File: src/rtl/dac_sweep_ctrl.sv
// DAC code sweep sequencer: one AD5300-format SPI frame per point, settle wait,
// then a valid/ack handshake with the measurement logic before stepping on.
module dac_sweep_ctrl #(
  parameter int CODE_WIDTH    = 8,
  parameter int FRAME_WIDTH   = 16,
  parameter int SETTLE_CYCLES = 64
) (
  input  logic                   clk_i,
  input  logic                   rst_ni,
  input  logic                   start_i,
  input  logic                   abort_i,
  input  logic [CODE_WIDTH-1:0]  start_code_i,
  input  logic [CODE_WIDTH-1:0]  stop_code_i,
  input  logic [CODE_WIDTH-1:0]  step_i,
  output logic [FRAME_WIDTH-1:0] spi_data_o,
  output logic                   spi_wre_o,
  input  logic                   spi_rdy_i,
  output logic                   pt_valid_o,
  output logic [CODE_WIDTH-1:0]  pt_code_o,
  input  logic                   meas_ack_i,
  output logic                   busy_o,
  output logic                   done_o,
  output logic                   aborted_o,
  output logic [CODE_WIDTH:0]    pt_cnt_o
);
  localparam int SW = (SETTLE_CYCLES > 1) ? $clog2(SETTLE_CYCLES) : 1;
  localparam logic [SW-1:0] SETTLE_LD = SW'((SETTLE_CYCLES > 0) ? SETTLE_CYCLES - 1 : 0);

  typedef enum logic [2:0] {S_IDLE, S_WRITE, S_XFER, S_SETTLE, S_MEAS, S_NEXT} state_t;

  state_t                state, state_n;
  logic [CODE_WIDTH-1:0] code, stop_r, step_r, nxt_code;
  logic [CODE_WIDTH:0]   pt_cnt, nxt_wide;
  logic [SW-1:0]         settle_cnt;
  logic                  dir_dn, busy_seen, abort_flag, abort_eff;

  assign abort_eff  = abort_flag | abort_i;
  assign pt_code_o  = code;
  assign pt_cnt_o   = pt_cnt;

  always_comb begin
    spi_data_o = '0;
    spi_data_o[CODE_WIDTH+3:4] = code;
  end

  // Step in one extra bit so overflow/borrow is visible, then clamp to stop.
  always_comb begin
    if (dir_dn) nxt_wide = {1'b0, code} - {1'b0, step_r};
    else        nxt_wide = {1'b0, code} + {1'b0, step_r};
    nxt_code = nxt_wide[CODE_WIDTH-1:0];
    if (nxt_wide[CODE_WIDTH])
      nxt_code = stop_r;
    else if (dir_dn ? (nxt_wide[CODE_WIDTH-1:0] < stop_r) : (nxt_wide[CODE_WIDTH-1:0] > stop_r))
      nxt_code = stop_r;
  end

  always_comb begin
    state_n    = state;
    spi_wre_o  = 1'b0;
    pt_valid_o = 1'b0;
    done_o     = 1'b0;
    aborted_o  = 1'b0;
    busy_o     = (state != S_IDLE);
    case (state)
      S_IDLE:  if (start_i) state_n = S_WRITE;
      S_WRITE: begin
        if (abort_eff) begin
          aborted_o = 1'b1;
          state_n   = S_IDLE;
        end else if (spi_rdy_i) begin
          spi_wre_o = 1'b1;
          state_n   = S_XFER;
        end
      end
      // Abort is only acted on once the frame has fully left the master.
      S_XFER: begin
        if (busy_seen && spi_rdy_i) begin
          if (abort_eff) begin
            aborted_o = 1'b1;
            state_n   = S_IDLE;
          end else if (SETTLE_CYCLES == 0) state_n = S_MEAS;
          else state_n = S_SETTLE;
        end
      end
      S_SETTLE: begin
        if (abort_eff) begin
          aborted_o = 1'b1;
          state_n   = S_IDLE;
        end else if (settle_cnt == '0) state_n = S_MEAS;
      end
      S_MEAS: begin
        pt_valid_o = 1'b1;
        if (meas_ack_i) state_n = S_NEXT;
        else if (abort_eff) begin
          aborted_o = 1'b1;
          state_n   = S_IDLE;
        end
      end
      S_NEXT: begin
        if (abort_eff) begin
          aborted_o = 1'b1;
          state_n   = S_IDLE;
        end else if (code == stop_r) begin
          done_o  = 1'b1;
          state_n = S_IDLE;
        end else state_n = S_WRITE;
      end
      default: state_n = S_IDLE;
    endcase
  end

  always_ff @(posedge clk_i) begin
    if (!rst_ni) begin
      state      <= S_IDLE;
      code       <= '0;
      stop_r     <= '0;
      step_r     <= '0;
      dir_dn     <= 1'b0;
      pt_cnt     <= '0;
      settle_cnt <= '0;
      busy_seen  <= 1'b0;
      abort_flag <= 1'b0;
    end else begin
      state <= state_n;
      if (state == S_IDLE) abort_flag <= 1'b0;
      else if (abort_i)    abort_flag <= 1'b1;
      if (state == S_IDLE && start_i) begin
        code   <= start_code_i;
        stop_r <= stop_code_i;
        step_r <= (step_i == '0) ? CODE_WIDTH'(1) : step_i;
        dir_dn <= (start_code_i > stop_code_i);
        pt_cnt <= '0;
      end
      if (spi_wre_o) busy_seen <= 1'b0;
      else if (state == S_XFER && !spi_rdy_i) busy_seen <= 1'b1;
      if (state == S_XFER && state_n == S_SETTLE) settle_cnt <= SETTLE_LD;
      else if (state == S_SETTLE) settle_cnt <= settle_cnt - SW'(1);
      if (state == S_MEAS && meas_ack_i) pt_cnt <= pt_cnt + (CODE_WIDTH+1)'(1);
      if (state == S_NEXT && state_n == S_WRITE) code <= nxt_code;
    end
  end
endmodule

File: config.mk
export PLATFORM = asap7
export DESIGN_NAME = dac_sweep_ctrl
export DESIGN_NICKNAME = d
export VERILOG_FILES = /design/src/rtl/dac_sweep_ctrl.sv
export SDC_FILE = /design/constraint.sdc
export NUM_CORES = 1
export LEC_CHECK = 0
export ABC_AREA = 1
export ABC_CLOCK_PERIOD_IN_PS = 610
export BUFFER_PORTS_ARGS = -buffer_cell BUFx2_ASAP7_75t_R
export CAP_MARGIN = 25
export CORE_MARGIN = 1
export CORE_UTILIZATION = 59
export CORNER = TC
export CTS_BUF_LIST = BUFx16f_ASAP7_75t_R
export DETAILED_ROUTE_END_ITERATION = 10
export PLACE_DENSITY = 0.83
export SETUP_SLACK_MARGIN = 30.0
export SYNTH_ARGS = -nofsm -noshare
export SYNTH_HDL_FRONTEND = slang
export SYNTH_SLANG_ARGS = --single-unit
File: constraint.sdc
# times in ps, capacitances in fF
create_clock -name clk_i -period 610 [get_ports clk_i]
set_input_delay 30.5 -clock clk_i [delete_from_list [all_inputs] [get_ports clk_i]]
set_output_delay 30.5 -clock clk_i [all_outputs]
set_load 2 [all_outputs]
==> results of run 1 <==
[final timing paths]
check / start / to / slack (ps) / cells past startpoint
setup / recovery: step_r[0] / pt_code_o[0] / 56 / 19
hold / removal: stop_code_i[1] / stop_r[1] / 15 / 2
setup reg to reg: step_r[0] / pt_code_o[0] / 56 / 19
hold reg to reg: busy_seen / busy_seen / 68 / 2
[where the power goes]
group | switching (W) | leakage (nW) | internal [W] | total, W
registers | 0.00000983 | 10.1 | 0.0000949 | 0.000105
clock network | 0.0000396 | 3.35 | 0.0000700 | 0.000110
logic | 0.000129 | 41.3 | 0.0000826 | 0.000212
[layout make-up]
type | count | area (sq um) | share of cell area, %
timing repair buffer | 61 | 4.534 | 7.047
clock buffer | 6 | 1.925 | 2.991
sequential | 45 | 13.12 | 20.39
multi-input combinational | 345 | 38.23 | 59.42
inverter | 82 | 3.864 | 6.005
tap | 72 | 2.100 | 3.263
clock inverter | 2 | 0.2187 | 0.3399
tie | 8 | 0.3499 | 0.5438
[layout by cell type (no fill, tap or decap), drive strengths merged, types with 13 or more instances in the layout]
cell	synthesis	layout
INV	82	84
BUF	34	67
AOI21	51	51
NAND2	46	46
DFFHQN	45	45
OAI21	38	38
OA21	36	36
NOR2	34	34
AO21	27	27
AND3	18	18
AND2	15	15
XNOR2	13	13
[Yosys cell counts, drive strengths merged, types with 2 or more instances]
cell type / instances / share of area (%)
AND3: 18 / 2.7
OAI21: 38 / 7.6
NOR2: 34 / 5.5
OAI22: 3 / 0.75
OR3: 5 / 0.75
AND5: 2 / 0.40
AO21: 27 / 4.0
AOI221: 4 / 1.4
AOI21: 51 / 10
DFFHQN: 45 / 22
NAND2: 46 / 7.5
OA21: 36 / 6.3
MAJ: 3 / 0.67
OR2: 4 / 0.60
AND4: 4 / 0.70
XOR2: 10 / 2.8
XNOR2: 13 / 3.6
AOI211: 3 / 0.90
BUF: 34 / 5.7
OR4: 2 / 0.35
OA211: 10 / 2.0
NOR3: 3 / 0.82
INV: 82 / 6.6
NAND3: 10 / 2.7
AND2: 15 / 2.2
[flip-flops by register name, summed over array words and instances, names as in the netlist]
name / flops
step_r: 8
settle_cnt: 6
dir_dn: 1
pt_cnt_o: 9
busy_seen: 1
pt_code_o: 8
state: 3
stop_r: 8
abort_flag: 1
[through the flow]
stage	setup slack (ps)	area, sq um	std cells
floorplan	98.09	58.87	514
global placement	64.30	62.05	612
detailed placement	53.28	62.05	612
CTS	54.50	64.20	620
global route	35.95	64.34	621
finish	55.87	64.34	621
[metal layers]
metal,up-vias,GRT usage (%)
M7,-,0
M6,0,0
M5,0,2.174
M4,37,3.020
M3,217,20.83
M2,2361,23.09
M1,1734,-
[cells by family (layout without fill, tap and decap cells)]
kind of cell	Yosys count	count (layout)	synth area share (%)
other	1	8	0.07468
flip-flops	45	45	22.40
AND/OR/NAND/NOR	144	144	24.42
AO/OA/AOI/OAI	174	174	33.51
XOR/XNOR	23	23	6.323
buffers and inverters	116	151	12.25
adder cells (fa/ha/maj)	4	4	1.021
[timing repair]
action	4_1_cts	5_1_grt
endpoints found under the setup margin	0	1
endpoints found under the hold margin	0	0
setup buffers	0	1
==> metrics.txt, run 1 <==
Worst path slowest cell DFFHQNx1; Final Util 66.62%; register area share after synthesis 22.40%; Max Clk Rate 1.805 GHz; fraction of layout cells with a size suffix above 1 between 30 and 40%; CTS tree done; setup TNS 0 ps; Worst slew margin 33.91%; Final ANT Viol Nets 0; critical-path cell list NAND2x2, NOR2x1, AOI21x1, NAND2x1, AOI21x1, NOR2x1, AND2x2, AOI21x1, XOR2x1, NAND2x1, AOI21x1, AOI21x1, NAND2x2, NAND2x2, NAND2x2, INVx6, NAND2x1, NAND2x1, AOI21x1; Starting Density ~61%; Crit path top cell by count AOI21x1; first-pass GRT wire length 1.870 mm; synthesis-stage register bit count 45; Clock Latency Late Sink 42 ps; Routability Congestion around 0.60; Peak VDD IR around 0.0032 V; Final Hold Violating Endpoints 0; clock buffer count from CTS 5; Critical Path AT around 580 ps; RSZ-0062 raised after global routing no; core area 96.58 sq um; Die H ~12 microns; P&R area growth vs syn 9.858%; crit path max fanout 9; Leak 54.70 nW; total power 0.0004263 W; Cell variety after synth 40; Clock Sink Count 45; Detail Placement HPWL 922.7 microns; H-tree lvl count 2; status finished, final reports clean; Final Max Slew Viols 0; Worst Hold Class input port to register; max cap viols 0; M2 WL 439 microns; Worst-Margin Slew roughly 210 ps; clk_skew 3.439 ps; Pre-antenna DRT Iters 3; Die W 11.96 microns; crit-path max cell delay 84 ps; Worst EP required approximately 640 ps; root buf cell BUFx16f; final WL 1.149 mm; pwr/cell area 6626 mW/mm^2; async set or reset register ratio after synthesis 0%; Yosys warning total 1; CP Buf/Inv Count 1; drt wl/cell roughly 1.9 microns; DR vias 4349; Largest delay share family, worst path simple AND/OR/NAND/NOR gates; Remaining Overflow, GRT 0; Setup crit end kind register; # DRC 0; total track usage 10.11%; Ports slightly below 70; vias per cell 7.003; number of diodes 0; startpoint types register; hold-fix buffers at CTS 0; post_cts resized 0; Clock Path Buffers 2; # port buffers 59; dominant synthesized flop cell DFFHQNx1; fin nets around 580; DIE AREA 143.1 sq um; post-synthesis cell count 507; detailed router's first-iteration violation count 70; vias in the first global route 4148; Synth Cell Area 58.57 sq um; largest net degree at the start of global routing 33; fillers about 500; min Tclk post-route 554.1 ps; final setup fails 0; Placement Rows 36; Top Layer Used M5; M4 wire len ~120 microns; Fin Hold WS 14.79 ps; clock slew at reported path FFs 14 ps; Mean Syn Cell Area 0.1155 sq um; Tcrit/Tclk final about nine tenths; M3 WL around 570 microns; CP Class register to register
(Power assumes the default switching activity.)
==> run 2: changes to the inputs <==
CELL_PAD_IN_SITES_DETAIL_PLACEMENT = 1   (was unset)
CELL_PAD_IN_SITES_GLOBAL_PLACEMENT = 1   (was unset)
CORE_UTILIZATION = 45   (was 59)
CTS_CLUSTER_SIZE = 24   (was unset)
PLACE_DENSITY = unset   (was 0.83)
PLACE_DENSITY_LB_ADDON = 0.1   (was unset)
==> metrics.txt, run 2 (synthesized netlist as in run 1, its figures left out) <==
# DRC 0 (unchanged); Final Util 51.24% (-15 points); Final Hold Violating Endpoints 0 (unchanged); Seq pwr share 25.6% (+1.0 points); Clock Path Buffers 2 (unchanged); M4 wire len 65 microns (-44%); status finished, final reports clean; commonest non-fill, non-tap cell in the layout INVx1; Pre-antenna DRT Iters 3 (unchanged); startpoint types register; total track usage 8.578% (-1.5 points); M3 WL 606 microns (+7.3%); clock buffer count from CTS 5 (unchanged); final WL 1.225 mm (+6.6%); Tcrit/Tclk final 89.69% (-1.2 points); Critical Path AT 575 ps (-8 ps); placed instance count 622 (+1.6%); CTS tree done; Routability Congestion 0.5411 (-10%); root buf cell BUFx16f; first-pass GRT wire length 1.999 mm (+6.9%); Die H 13.41 microns (+12%); clock power share 22.8% (-2.9 points); H-tree lvl count 2 (unchanged); commonest cells after routing, fill and taps aside 76 x INVx1, 59 x BUFx2, 51 x AOI21x1; vias per cell 6.751 (-3.6%); Final ANT Viol Nets 0 (unchanged); M2 WL 505 microns (+15%); Comb power frac 51.6% (+1.9 points); Die W 13.41 microns (+12%); Worst slew margin 31.28% (-2.6 points); Worst EP required 637 ps (about the same); crit path max fanout 8 (-1); Detail Placement HPWL 1.007 mm (+9.1%); fraction of layout cells with a size suffix above 1 32.24% (+0.18 points); Worst-Margin Slew 219.9 ps (+8.429 ps); Design Area, Final 64.33 sq um (about the same); Max Clk Rate 1.828 GHz (+1.3%); clock slew at reported path FFs 12 ps (-2 ps); # port buffers 59 (unchanged); largest net degree at the start of global routing 33 (unchanged); Final Max Slew Viols 0 (unchanged); Worst Hold Class input port to register; P&R area growth vs syn 9.833% (about the same); min Tclk post-route 547.1 ps (-7.021 ps); core area 125.5 sq um (+30%); Largest register FFs 9 (unchanged); Placement Rows 41 (+14%); detailed router's first-iteration violation count 28 (-60%); vias in the first global route 4295 (+3.5%); max cap viols 0 (unchanged); Switch Pwr 0.0001741 W (-2.6%); pwr/cell area 6372 mW/mm^2 (-3.8%); switching portion of total power 42.48% (+0.54 points); Finished Layout Cells 631 (+1.6%); Place WS 49.18 ps (-4.100 ps); CP Class register to register; Ports 68 (unchanged); fin nets 580 (+0.17%); Setup WS post-layout 62.89 ps (+7.021 ps); Remaining Overflow, GRT 0 (unchanged); Top Layer Used M5; number of diodes 0 (unchanged); RSZ-0062 raised after global routing no; Starting Density 46.66% (-14 points); Setup crit end kind register; cell-internal power 0.0002357 W (-4.7%); Post-DP Area 62.34 sq um (+0.47%); final setup fails 0 (unchanged); drt wl/cell 1.941 microns (+4.9%); Peak VDD IR 0.002040 V (-37%); Leak 54.21 nW (-0.90%); DIE AREA 179.8 sq um (+26%); Clock Sink Count 45 (unchanged); clk_skew 2.939 ps (-0.5001 ps); hold-fix buffers at CTS 0 (unchanged); DR vias 4260 (-2.0%); Clock Latency Late Sink 42 ps (about the same); setup TNS 0 ps (unchanged)
[run 2: cell count changes in the layout (fill, tap and decap cells not counted)]
cell	delta
BUFx16f	-1
BUFx3	+1
DFFHQNx1	-1
DFFHQNx2	+1
INVx2	+1
INVx8	-1
[run 2: final cells by class]
| class | instances | area, sq um |
|---|---|---|
| fill | 927 | 61.21 |
| multi-input combinational | 345 | 38.23 |
| sequential | 45 | 13.14 |
| timing repair buffer | 62 | 4.622 |
| inverter | 82 | 3.864 |
| tap | 82 | 2.391 |
| clock buffer | 5 | 1.604 |
| tie | 8 | 0.3499 |
| clock inverter | 2 | 0.1312 |
[run 2: layer usage]
| layer | up-vias | GRT usage [%] |
|---|---|---|
| M7 | - | 0 |
| M6 | 0 | 0 |
| M5 | 0 | 2.678 |
| M4 | 45 | 2.318 |
| M3 | 150 | 17.68 |
| M2 | 2330 | 19.05 |
| M1 | 1735 | - |
[run 2: critical path, stage by stage (launching register included)]
cell,delay (ps)
DFFHQNx1,84
NAND2x2,32
OAI21x1,40
NAND2x1,16
AOI21x1,29
NOR2x2,30
NAND2x2,15
OAI21x1,17
AOI21x1,37
XOR2x1,40
NAND2x1,15
AOI21x1,21
AOI21x1,19
NAND2x2,21
NAND2x2,15
NAND2x2,35
INVx6,19
NAND2x1,16
NAND2x1,11
AOI21x1,13
[run 2: what timing repair did]
| item | 4_1_cts | 5_1_grt |
|---|---|---|
| endpoints found under the setup margin | 0 | 7 |
| gates resized for setup | 0 | 1 |
| setup buffers | 0 | 2 |
| hold endpoints to repair | 0 | 0 |
[run 2: final timing paths]
kind                                start      endpoint  slack [ps]  cells past startpoint
worst max-delay path            step_r[1]  pt_code_o[0]          63                     19
worst min-delay path            step_i[4]     step_r[4]          15                      2
worst max register to register  step_r[1]  pt_code_o[0]          63                     19
worst min register to register  busy_seen     busy_seen          67                      2
[run 2: power by group through the flow]
stage	combinational [W]	clock [W]	sequential, W
5_1_grt	0.000223	0.0000970	0.000105
6_report	0.000212	0.0000933	0.000105
2_1_floorplan	0.000197	0	0.000102
4_1_cts	0.000211	0.0000940	0.000105
3_3_place_gp	0.000208	0	0.000107
3_5_place_dp	0.000211	0	0.000107
[run 2: stage by stage]
stage / hold WS (ps) / power [W]
2_1_floorplan: 40.09 / 0.0002992
3_3_place_gp: 59.12 / 0.0003150
3_5_place_dp: 59.22 / 0.0003180
4_1_cts: 13.27 / 0.0004106
5_1_grt: 12.90 / 0.0004252
6_report: 14.56 / 0.0004099
==> run 3: changes to the inputs <==
CAP_MARGIN = 20   (was 25)
CELL_PAD_IN_SITES_DETAIL_PLACEMENT = 2   (was 1)
CELL_PAD_IN_SITES_GLOBAL_PLACEMENT = 2   (was 1)
CORE_UTILIZATION = 37   (was 45)
==> metrics.txt, run 3 (synthesized netlist as in run 1, its figures left out) <==
status finished, final reports clean; Design Area, Final 65.01 sq um (+1.1%); vias in the first global route 4543 (+5.8%); Leak 54.80 nW (+1.1%); commonest cells after routing, fill and taps aside 76 x INVx1, 59 x BUFx2, 51 x AOI21x1; first-pass GRT wire length 2.189 mm (+9.5%); H-tree lvl count 2 (unchanged); fin nets 581 (+0.17%); Clock Path Buffers 2 (unchanged); fillers 1037 (+12%); Setup WS post-layout 57.47 ps (-5.416 ps); DR vias 4314 (+1.3%); Peak VDD IR 0.001701 V (-17%); cells on worst reg2reg path 20 (+1); min Tclk post-route 552.5 ps (+5.416 ps); Largest register FFs 9 (unchanged); commonest non-fill, non-tap cell in the layout INVx1; root buf cell BUFx16f; # DRC 0 (unchanged); final WL 1.354 mm (+11%); Post-DP Area 62.64 sq um (+0.47%); Place WS 44.58 ps (-4.597 ps); Starting Density 37.64% (-9.0 points); Tcrit/Tclk final 90.58% (+0.89 points); hold-fix buffers at CTS 0 (unchanged); Routability Congestion 0.5473 (+1.1%); clock buffer count from CTS 5 (unchanged); Fin Hold WS 14.38 ps (-0.1810 ps); Worst Hold Class input port to register; Seq. cell area 13.14 sq um (unchanged); largest net degree at the start of global routing 33 (unchanged); pwr/cell area 6547 mW/mm^2 (+2.7%); Worst slew margin 31.44% (+0.17 points); area taken by multi-input logic gates 38.23 sq um (unchanged); Critical R2R Capture pt_code_o[5]; Clock Latency Late Sink 42 ps (about the same); Clock Sink Count 45 (unchanged); vias per cell 6.709 (-0.62%); Final ANT Viol Nets 0 (unchanged); placed instance count 632 (+1.6%); detailed router's first-iteration violation count 56 (+100%); M2 WL 548 microns (+8.5%); P&R area growth vs syn 11.00%; flop2flop setup slack 57 ps (-5 ps); M4 wire len 60 microns (-7.7%); total track usage 8.039% (-0.54 points); DIE AREA 212.6 sq um (+18%); RSZ-0062 raised after global routing no; fraction of layout cells with a size suffix above 1 32.49% (+0.25 points); Die W 14.58 microns (+8.7%); crit path max fanout 15 (+7); Detail Placement HPWL 1.129 mm (+12%); final setup fails 0 (unchanged); CP Class register to register; RR Startpoint dir_dn; Worst EP required 639 ps (about the same); setup TNS 0 ps (unchanged); Final Max Slew Viols 0 (unchanged); Max Clk Rate 1.810 GHz (-0.98%); # port buffers 59 (unchanged); clock slew at reported path FFs 13 ps (about the same); clk_skew 2.846 ps (-0.09288 ps); CP startpoint dir_dn; number of diodes 0 (unchanged); core area 155.6 sq um (+24%); Setup crit end kind register; Pre-antenna DRT Iters 4 (+1); Remaining Overflow, GRT 0 (unchanged); Final Hold Violating Endpoints 0 (unchanged); drt wl/cell 2.106 microns (+8.5%); Placement Rows 46 (+12%); Ports 68 (unchanged); Finished Layout Cells 643 (+1.9%); startpoint types register; max cap viols 0 (unchanged); Worst-Margin Slew 219.4 ps (-0.5334 ps); CTS tree done; M3 WL 700 microns (+16%); Die H 14.58 microns (+8.7%); Critical Path Sink pt_code_o[5]; Critical Path AT 581 ps (+7 ps)
run 3: changes by cell type in the layout (fill, tap and decap cells not counted):
cell     delta
BUFx6f      -1
INVx3       -1
INVx6       +1
BUFx3       +2
BUFx16f     +1
run 3: metal layers:
metal	part of all wire, %	track usage, %	vias to the layer above
M1	-	-	1740
M2	40	17.17	2411
M3	52	17.36	114
M4	4.4	2.113	49
M5	3.3	2.104	0
M6	0	0	0
M7	0	0	-
run 3: per-stage QoR:
step | util, % | total power, W
CTS | 41.60 | 0.0004276
global placement | 40.25 | 0.0003168
floorplan | - | 0.0002992
finish | 41.78 | 0.0004257
detailed placement | 40.25 | 0.0003199
global route | 41.78 | 0.0004423
run 3: worst min path at each step:
| stage | from | endpoint | depth (start not counted) |
|---|---|---|---|
| 5_1_grt | step_i[4] | step_r[4] | 2 |
| 3_3_place_gp | step_i[4] | step_r[4] | 2 |
| 6_report | step_i[5] | step_r[5] | 2 |
| 4_1_cts | step_i[4] | step_r[4] | 2 |
| 2_1_floorplan | start_code_i[0] | pt_code_o[0] | 2 |
| 3_5_place_dp | step_i[3] | step_r[3] | 2 |
run 3: layout make-up:
class / instances / share of cell area [%]
clock buffers: 6 / 2.960
clock inverters: 2 / 0.2691
inverters: 82 / 5.943
multi-input cells: 345 / 58.80
flip-flops and latches: 45 / 20.21
well taps: 92 / 4.126
tie cells: 8 / 0.5382
repair buffers: 63 / 7.154
run 3: power by group:
| group | total [W] | leakage (nW) | switching [W] | internal (W) |
|---|---|---|---|---|
| Combinational | 0.000213 | 41.4 | 0.000130 | 0.0000829 |
| Clock | 0.000108 | 3.27 | 0.0000387 | 0.0000695 |
| Sequential | 0.000105 | 10.1 | 0.00000983 | 0.0000951 |
run 3: critical path, stage by stage (launching register included):
cell,delay (ps)
DFFHQNx1,80
INVx11,21
AOI21x1,33
BUFx3,29
OAI21x1,11
AOI21x1,28
NOR2x2,28
NAND2x2,17
OAI21x1,18
AOI21x1,37
XOR2x1,41
NAND2x1,15
AOI21x1,22
AOI21x1,19
NAND2x2,21
NAND2x2,15
NAND2x2,34
INVx6,19
NAND2x1,17
NAND2x1,12
AOI21x1,13
run 3: what timing repair did:
action	in CTS	in global routing
gates resized for setup	0	1
endpoints found under the setup margin	0	7
setup buffers	0	3
